**src/rtl/sound_pkg.sv**
```systemverilog
// ============================================================================
// Module : sound_pkg
// Brief  : Shared sound constants, types and the noise-period helper.
// Rev    : 1.0  initial release
// ============================================================================
`default_nettype none

package sound_pkg;

  localparam int NOISE_TIMER_W = 18;

  // Noise divisor table, indexed by the 3-bit ratio code r
  localparam logic [4:0] NOISE_DIV [8] = '{5'd2, 5'd4, 5'd8, 5'd12,
                                           5'd16, 5'd20, 5'd24, 5'd28};

  localparam logic [14:0] LFSR_SEED    = 15'h7FFF;
  localparam int          LENGTH_MAX_6 = 64;
  localparam logic [3:0]  VOL_MAX      = 4'd15;

  typedef logic [3:0] volume_t;

  // Period in base ticks; callers never use it for shifts of 14 or 15
  function automatic logic [NOISE_TIMER_W-1:0] noise_period(
    input logic [2:0] ratio,
    input logic [3:0] shift
  );
    logic [NOISE_TIMER_W-1:0] base;
    base = NOISE_TIMER_W'(NOISE_DIV[ratio]);
    return base << shift;
  endfunction

endpackage

`default_nettype wire

```
**src/rtl/noise_channel_if.sv**
```systemverilog
// ============================================================================
// Module : noise_channel_if
// Brief  : Control fields, strobes and outputs of sound channel 4.
//          CH4_LFSR_OBSERVE_EN adds the lfsr_state debug output.
// Rev    : 1.0  initial release
// ============================================================================
`default_nettype none

interface noise_channel_if;
  import sound_pkg::*;

  logic        base_tick;
  logic        length_tick;
  logic        env_tick;
  logic        initialize;
  logic [5:0]  length_data;
  volume_t     initial_volume;
  logic        envelope_increasing;
  logic [2:0]  num_envelope_sweeps;
  logic [3:0]  shift_clock_freq_data;
  logic        counter_width;
  logic [2:0]  freq_dividing_ratio;
  logic        dont_loop;
  volume_t     level;
  logic        on_flag;

`ifdef CH4_LFSR_OBSERVE_EN
  logic [14:0] lfsr_state;

  modport master (
    output base_tick, length_tick, env_tick, initialize, length_data,
           initial_volume, envelope_increasing, num_envelope_sweeps,
           shift_clock_freq_data, counter_width, freq_dividing_ratio,
           dont_loop,
    input  level, on_flag, lfsr_state
  );

  modport slave (
    input  base_tick, length_tick, env_tick, initialize, length_data,
           initial_volume, envelope_increasing, num_envelope_sweeps,
           shift_clock_freq_data, counter_width, freq_dividing_ratio,
           dont_loop,
    output level, on_flag, lfsr_state
  );
`else
  modport master (
    output base_tick, length_tick, env_tick, initialize, length_data,
           initial_volume, envelope_increasing, num_envelope_sweeps,
           shift_clock_freq_data, counter_width, freq_dividing_ratio,
           dont_loop,
    input  level, on_flag
  );

  modport slave (
    input  base_tick, length_tick, env_tick, initialize, length_data,
           initial_volume, envelope_increasing, num_envelope_sweeps,
           shift_clock_freq_data, counter_width, freq_dividing_ratio,
           dont_loop,
    output level, on_flag
  );
`endif

endinterface

`default_nettype wire

```
**src/rtl/volume_envelope.sv**
```systemverilog
// ============================================================================
// Module : volume_envelope
// Brief  : Volume register with periodic saturating up/down stepping.
// Rev    : 1.0  initial release
// ============================================================================
`default_nettype none

module volume_envelope
  import sound_pkg::*;
(
  input  wire logic       clk,
  input  wire logic       rst,
  input  wire logic       i_trigger,
  input  wire logic       i_env_tick,
  input  wire volume_t    i_initial_volume,
  input  wire logic       i_increasing,
  input  wire logic [2:0] i_sweeps,
  output volume_t         o_volume
);

  volume_t    r_volume;
  logic [2:0] r_step_cnt;
  logic       w_step_due;
  logic       w_at_limit;

  // A zero counter (never loaded) is treated as already expired
  assign w_step_due = (r_step_cnt <= 3'd1);
  assign w_at_limit = i_increasing ? (r_volume == VOL_MAX) : (r_volume == 4'd0);

  always_ff @(posedge clk or posedge rst) begin
    if (rst) begin
      r_volume   <= 4'd0;
      r_step_cnt <= 3'd0;
    end else if (i_trigger) begin
      r_volume   <= i_initial_volume;
      r_step_cnt <= i_sweeps;
    end else if (i_env_tick && (i_sweeps != 3'd0)) begin
      if (w_step_due) begin
        r_step_cnt <= i_sweeps;
        if (!w_at_limit) begin
          r_volume <= i_increasing ? (r_volume + 4'd1) : (r_volume - 4'd1);
        end
      end else begin
        r_step_cnt <= r_step_cnt - 3'd1;
      end
    end
  end

  assign o_volume = r_volume;

endmodule

`default_nettype wire

```
**src/rtl/noise_channel.sv**
```systemverilog
// ============================================================================
// Module : noise_channel
// Brief  : Sound channel 4 - LFSR noise with volume envelope and length
//          counter. CH4_LFSR_OBSERVE_EN exposes a registered LFSR copy.
// Rev    : 1.0  initial release
// ============================================================================
`default_nettype none

module noise_channel
  import sound_pkg::*;
#(
  parameter int LFSR_W  = 15,
  parameter int TIMER_W = 18
) (
  input wire logic         ac97_bitclk,
  input wire logic         reset,
  noise_channel_if.slave   bus
);

  logic               r_init_d;
  logic               w_trigger;
  logic               w_dac_on;
  logic [TIMER_W-1:0] r_timer;
  logic [TIMER_W-1:0] w_period;
  logic               w_frozen;
  logic               w_expire;
  logic [LFSR_W-1:0]  r_lfsr;
  logic [LFSR_W-1:0]  w_lfsr_next;
  logic               w_fb;
  logic [6:0]         r_length;
  logic               r_on;
  volume_t            r_level;
  volume_t            w_volume;

  assign w_trigger = bus.initialize & ~r_init_d;
  assign w_dac_on  = (bus.initial_volume != 4'd0) | bus.envelope_increasing;

  always_ff @(posedge ac97_bitclk or posedge reset) begin
    if (reset) r_init_d <= 1'b0;
    else       r_init_d <= bus.initialize;
  end

  // Shift values 14 and 15 stop the timer entirely
  assign w_period = TIMER_W'(noise_period(bus.freq_dividing_ratio,
                                          bus.shift_clock_freq_data));
  assign w_frozen = (bus.shift_clock_freq_data[3:1] == 3'b111);
  assign w_expire = (r_timer <= TIMER_W'(1));

  assign w_fb = r_lfsr[0] ^ r_lfsr[1];

  always_comb begin
    w_lfsr_next = {w_fb, r_lfsr[LFSR_W-1:1]};
    if (bus.counter_width) w_lfsr_next[6] = w_fb;
  end

  always_ff @(posedge ac97_bitclk or posedge reset) begin
    if (reset) begin
      r_timer <= '0;
      r_lfsr  <= LFSR_SEED;
    end else if (w_trigger) begin
      r_timer <= w_period;
      r_lfsr  <= LFSR_SEED;
    end else if (bus.base_tick && !w_frozen) begin
      if (w_expire) begin
        r_timer <= w_period;
        r_lfsr  <= w_lfsr_next;
      end else begin
        r_timer <= r_timer - TIMER_W'(1);
      end
    end
  end

  // Length counter owns on_flag after the trigger decides its start value
  always_ff @(posedge ac97_bitclk or posedge reset) begin
    if (reset) begin
      r_length <= 7'd0;
      r_on     <= 1'b0;
    end else if (w_trigger) begin
      r_length <= 7'(LENGTH_MAX_6) - {1'b0, bus.length_data};
      r_on     <= w_dac_on;
    end else if (bus.length_tick && bus.dont_loop && (r_length != 7'd0)) begin
      r_length <= r_length - 7'd1;
      if (r_length == 7'd1) r_on <= 1'b0;
    end
  end

  volume_envelope u_envelope (
    .clk              (ac97_bitclk),
    .rst              (reset),
    .i_trigger        (w_trigger),
    .i_env_tick       (bus.env_tick),
    .i_initial_volume (bus.initial_volume),
    .i_increasing     (bus.envelope_increasing),
    .i_sweeps         (bus.num_envelope_sweeps),
    .o_volume         (w_volume)
  );

  always_ff @(posedge ac97_bitclk or posedge reset) begin
    if (reset) r_level <= 4'd0;
    else       r_level <= (r_on && !r_lfsr[0]) ? w_volume : 4'd0;
  end

  assign bus.level   = r_level;
  assign bus.on_flag = r_on;

`ifdef CH4_LFSR_OBSERVE_EN
  logic [LFSR_W-1:0] r_lfsr_obs;

  always_ff @(posedge ac97_bitclk or posedge reset) begin
    if (reset) r_lfsr_obs <= LFSR_SEED;
    else       r_lfsr_obs <= r_lfsr;
  end

  assign bus.lfsr_state = r_lfsr_obs;
`endif

endmodule

`default_nettype wire

```
**src/flat_wrapper.sv**
```systemverilog
// flat-port wrapper written by rule: the top's interface ports become plain ports
module noise_channel_flat import sound_pkg::*;
#(
  parameter int LFSR_W  = 15,
  parameter int TIMER_W = 18
)
  (ac97_bitclk, reset, bus_base_tick, bus_length_tick, bus_env_tick, bus_initialize, bus_length_data, bus_initial_volume, bus_envelope_increasing, bus_num_envelope_sweeps, bus_shift_clock_freq_data, bus_counter_width, bus_freq_dividing_ratio, bus_dont_loop, bus_level, bus_on_flag);
  noise_channel_if bus_i ();
  input wire logic ac97_bitclk;
  input wire logic reset;
  input wire logic [$bits(bus_i.base_tick)-1:0] bus_base_tick;
  input wire logic [$bits(bus_i.length_tick)-1:0] bus_length_tick;
  input wire logic [$bits(bus_i.env_tick)-1:0] bus_env_tick;
  input wire logic [$bits(bus_i.initialize)-1:0] bus_initialize;
  input wire logic [$bits(bus_i.length_data)-1:0] bus_length_data;
  input wire logic [$bits(bus_i.initial_volume)-1:0] bus_initial_volume;
  input wire logic [$bits(bus_i.envelope_increasing)-1:0] bus_envelope_increasing;
  input wire logic [$bits(bus_i.num_envelope_sweeps)-1:0] bus_num_envelope_sweeps;
  input wire logic [$bits(bus_i.shift_clock_freq_data)-1:0] bus_shift_clock_freq_data;
  input wire logic [$bits(bus_i.counter_width)-1:0] bus_counter_width;
  input wire logic [$bits(bus_i.freq_dividing_ratio)-1:0] bus_freq_dividing_ratio;
  input wire logic [$bits(bus_i.dont_loop)-1:0] bus_dont_loop;
  output wire logic [$bits(bus_i.level)-1:0] bus_level;
  output wire logic [$bits(bus_i.on_flag)-1:0] bus_on_flag;
  assign bus_i.base_tick = bus_base_tick;
  assign bus_i.length_tick = bus_length_tick;
  assign bus_i.env_tick = bus_env_tick;
  assign bus_i.initialize = bus_initialize;
  assign bus_i.length_data = bus_length_data;
  assign bus_i.initial_volume = bus_initial_volume;
  assign bus_i.envelope_increasing = bus_envelope_increasing;
  assign bus_i.num_envelope_sweeps = bus_num_envelope_sweeps;
  assign bus_i.shift_clock_freq_data = bus_shift_clock_freq_data;
  assign bus_i.counter_width = bus_counter_width;
  assign bus_i.freq_dividing_ratio = bus_freq_dividing_ratio;
  assign bus_i.dont_loop = bus_dont_loop;
  assign bus_level = bus_i.level;
  assign bus_on_flag = bus_i.on_flag;
  noise_channel #(.LFSR_W(LFSR_W), .TIMER_W(TIMER_W)) u_core (.ac97_bitclk(ac97_bitclk), .reset(reset), .bus(bus_i));
endmodule
```
**config.mk**
```make
export PLATFORM = ihp-sg13g2
export DESIGN_NAME = noise_channel_flat
export DESIGN_NICKNAME = d
export VERILOG_FILES = /design/src/rtl/sound_pkg.sv /design/src/rtl/noise_channel_if.sv /design/src/rtl/volume_envelope.sv /design/src/rtl/noise_channel.sv /design/src/flat_wrapper.sv
export SDC_FILE = /design/constraint.sdc
export NUM_CORES = 1
export LEC_CHECK = 0
export ABC_AREA = 1
export BUFFER_PORTS_ARGS = -buffer_cell sg13g2_buf_4
export CORE_MARGIN = 20
export CORE_UTILIZATION = 54
export CTS_CLUSTER_DIAMETER = 40
export CTS_CLUSTER_SIZE = 8
export DETAILED_ROUTE_END_ITERATION = 7
export PLACE_DENSITY = 0.88
export SYNTH_ARGS = -nofsm -noshare
export SYNTH_HDL_FRONTEND = slang
export SYNTH_SLANG_ARGS = --single-unit
```
**constraint.sdc**
```tcl
create_clock -name ac97_bitclk -period 1.35 [get_ports ac97_bitclk]
set_input_delay 0.135 -clock ac97_bitclk [delete_from_list [all_inputs] [get_ports ac97_bitclk]]
set_output_delay 0.135 -clock ac97_bitclk [all_outputs]
set_load 0.005 [all_outputs]
```
==> flow_metrics.env <==
export IMPL_synth_comb_area_leader="simple AND/OR/NAND/NOR gates"
export IMPL_grt_pass1_vias=3010
export IMPL_ant_nets=0
export IMPL_first_iter_violations=186
export IMPL_grt_pass1_wl_um=17700
export IMPL_cts_buffer_depth=2
export IMPL_finalSetupViolations=0
export IMPL_ios=34
export IMPL_wl_metal2_um=6150
export IMPL_root_buffer="buf_4"
export IMPL_hold_class="input pin to register"
export IMPL_hold_viol=0
export IMPL_tapCellCount=0
export IMPL_num_antenna_cells=0
export IMPL_synthToLayoutAreaGrowth_pct=14.0
export IMPL_final_nets=546
export IMPL_synth_seq_area_share_pct=44.2
export IMPL_place_ws_ps=33.9
export IMPL_layout_drive_gt1_share_pct=12.9
export IMPL_cp_arrival_ps=1360
export IMPL_n_fill_cell=555
export IMPL_ys_flop_type="dfrbpq_1"
export IMPL_coreArea_um2=10200
export IMPL_final_max_slew_viol_count=0
export IMPL_firstDrtPassIters=4
export IMPL_ys_ff_latch=53
export IMPL_start_util_pct=57.4
export IMPL_max_slew_margin_pct=90.0
export IMPL_leakagePower_nw=250
export IMPL_clk_latency_ps=230
export IMPL_syn_area_per_cell_um2=13.2
export IMPL_power_density_nw_per_um2=653
export IMPL_num_vias=3144
export IMPL_period_needed_ps=1260
export IMPL_via_per_inst=6.07
export IMPL_synth_area_mux_share_pct=0
export IMPL_ir_drop_v=0.00482
export IMPL_cts_sinks=53
export IMPL_cp_required_ps=1450
export IMPL_place_hpwl_um=8810
export IMPL_portBuffers=33
export IMPL_ys_warn_count=1
export IMPL_clk_pin_slew_worst_paths_ps=50
export IMPL_path_class="register to register"
export IMPL_synth_xor_area_share_pct=1.97
export IMPL_drt_wl_total_um=11000
export IMPL_die_w_um=144
export IMPL_ctsHtreeMaxLevel=3
export IMPL_synth_nets=476
export IMPL_power_w=0.00438
export IMPL_ys_types=32
export IMPL_stdcell_count=518
export IMPL_cp_start_kind="register"
export IMPL_antenna_found_initial=0
export IMPL_grt_max_degree=9
export IMPL_overflow=0
export IMPL_rows=26
export IMPL_synth_compound_area_share_pct=14.9
export IMPL_metal3_length_um=4410
export IMPL_setup_tns_ps=0
export IMPL_cts_buffers_inserted=9
export IMPL_routedWlPerCell_um=21.2
export IMPL_design_area_um2=6710
export IMPL_gp_congestion=0.513
export IMPL_dieArea_um2=20800
export IMPL_grt_usage_pct=7.16
export IMPL_multi_input_area_um2=2820
export IMPL_dpl_cell_count=501
export IMPL_place_area_um2=6490
export IMPL_synth_cells=447
export IMPL_fanout_violations=0
export IMPL_cp_max_fo=8
export IMPL_crit_path_end_kind="register"
export IMPL_cts_tree="done"
export IMPL_syn_cell_area_um2=5880
export IMPL_route_detailed_drc=0
export IMPL_skew_ps=8.76
export IMPL_status="finished, final reports clean"
export IMPL_layout_setup_ws_ps=89.4
export IMPL_fmax_ghz=0.793
export IMPL_max_cap_violations=0
export IMPL_layout_commonest_cell="nand2_1"
export IMPL_layout_common_cells="nand2_1 (77), inv_1 (60), nor2_1 (54), dfrbpq_1 (53), o21ai_1 (46)"
export IMPL_period_share_pct=93.4
export IMPL_tightest_slew_ps=251
export IMPL_rsz0062_at_grt="yes"
export IMPL_ff_latch_area_um2=2600
export IMPL_route_metal4_wl_um=396
export IMPL_synth_simple_gate_area_share_pct=30.8
export IMPL_die_h_um=144
## worst paths after layout
check / from / depth (start not counted) / slack (ps) / endpoint
min: bus_num_envelope_sweeps[2] / 3 / 110 / u_core.u_envelope.r_step_cnt[2]
min reg2reg: u_core.r_lfsr[0] / 1 / 300 / u_core.bus.level[3]
max in group asynchronous: reset / 4 / 730 / u_core.r_lfsr[9]
max: u_core.r_timer[9] / 8 / 90 / u_core.r_lfsr[14]
min in group asynchronous: reset / 2 / 230 / u_core.r_timer[3]
max reg2reg: u_core.r_timer[9] / 8 / 90 / u_core.r_lfsr[14]
## through the flow
step           util [%]  hold WS (ps)
3_5_place_dp       63.4           231
3_3_place_gp       63.4           230
2_1_floorplan         -           167
5_1_grt            65.5          90.1
4_1_cts            65.0          98.6
6_report           65.5           109
## cells in the mapped netlist (4+ instances only)
cell type,instances,area (µm²)
a21oi_1,35,318
a22oi_1,8,86.8
buf_1,5,36.3
dfrbpq_1,53,2600
inv_1,57,310
inv_2,4,29.0
nand2_1,77,559
nand2b_1,12,109
nand3_1,32,290
nand4_1,6,65.3
nor2_1,54,392
nor2_2,4,43.5
nor2b_1,5,45.4
nor3_1,13,118
o21ai_1,46,417
xnor2_1,6,87.1
## worst max-delay path, cell delays in order, from the launching register on
cell	delay, ps
dfrbpq_1	210
nor2_2	80
nand3_1	150
nor3_2	130
a21oi_2	100
nor2_2	130
buf_2	160
nand3_1	110
o21ai_1	60
## final cells by class
class,count,share of cell area (%)
multi-input combinational,320,42.0
sequential,53,38.7
timing repair buffer,71,11.9
inverter,62,5.22
clock buffer,9,1.95
clock inverter,3,0.244
## repair_timing
| item | CTS | global route |
|---|---|---|
| hold buffers | 1 | 0 |
| endpoints found under the hold margin | 1 | 0 |
| resized for setup | 0 | 5 |
| setup endpoints to repair | 0 | 24 |
| setup buffers | 0 | 4 |
## sequential cells by signal, indices dropped and copies added (netlist names)
register and cells:
u_core.r_timer 18, u_core.u_envelope.o_volume 4, u_core.bus.on_flag 1, u_core.r_init_d 1
u_core.r_length 7, u_core.u_envelope.r_step_cnt 3, u_core.bus.level 4, u_core.r_lfsr 15
## logic make-up (layout without fill, tap and decap cells)
| kind of cell | after synthesis | count (layout) |
|---|---|---|
| simple gates | 219 | 219 |
| buf+inv | 74 | 145 |
| xor+xnor | 8 | 8 |
| flops | 53 | 53 |
| compound gates | 93 | 93 |
## report_power, final
group,internal [W],switching (W)
Sequential,0.00262,0.000188
Combinational,0.000411,0.000580
Clock,0.000253,0.000325
Total,0.00328,0.00109
## metal layers
layer | track usage (%) | up-vias | share of wire (%)
Metal3 | 10.3 | 79 | 40
Metal5 | 0 | - | 0
Metal2 | 19.2 | 1417 | 56
Metal4 | 0.175 | 0 | 3.6
Metal1 | - | 1648 | -
Power figures use the tool's default switching activity.
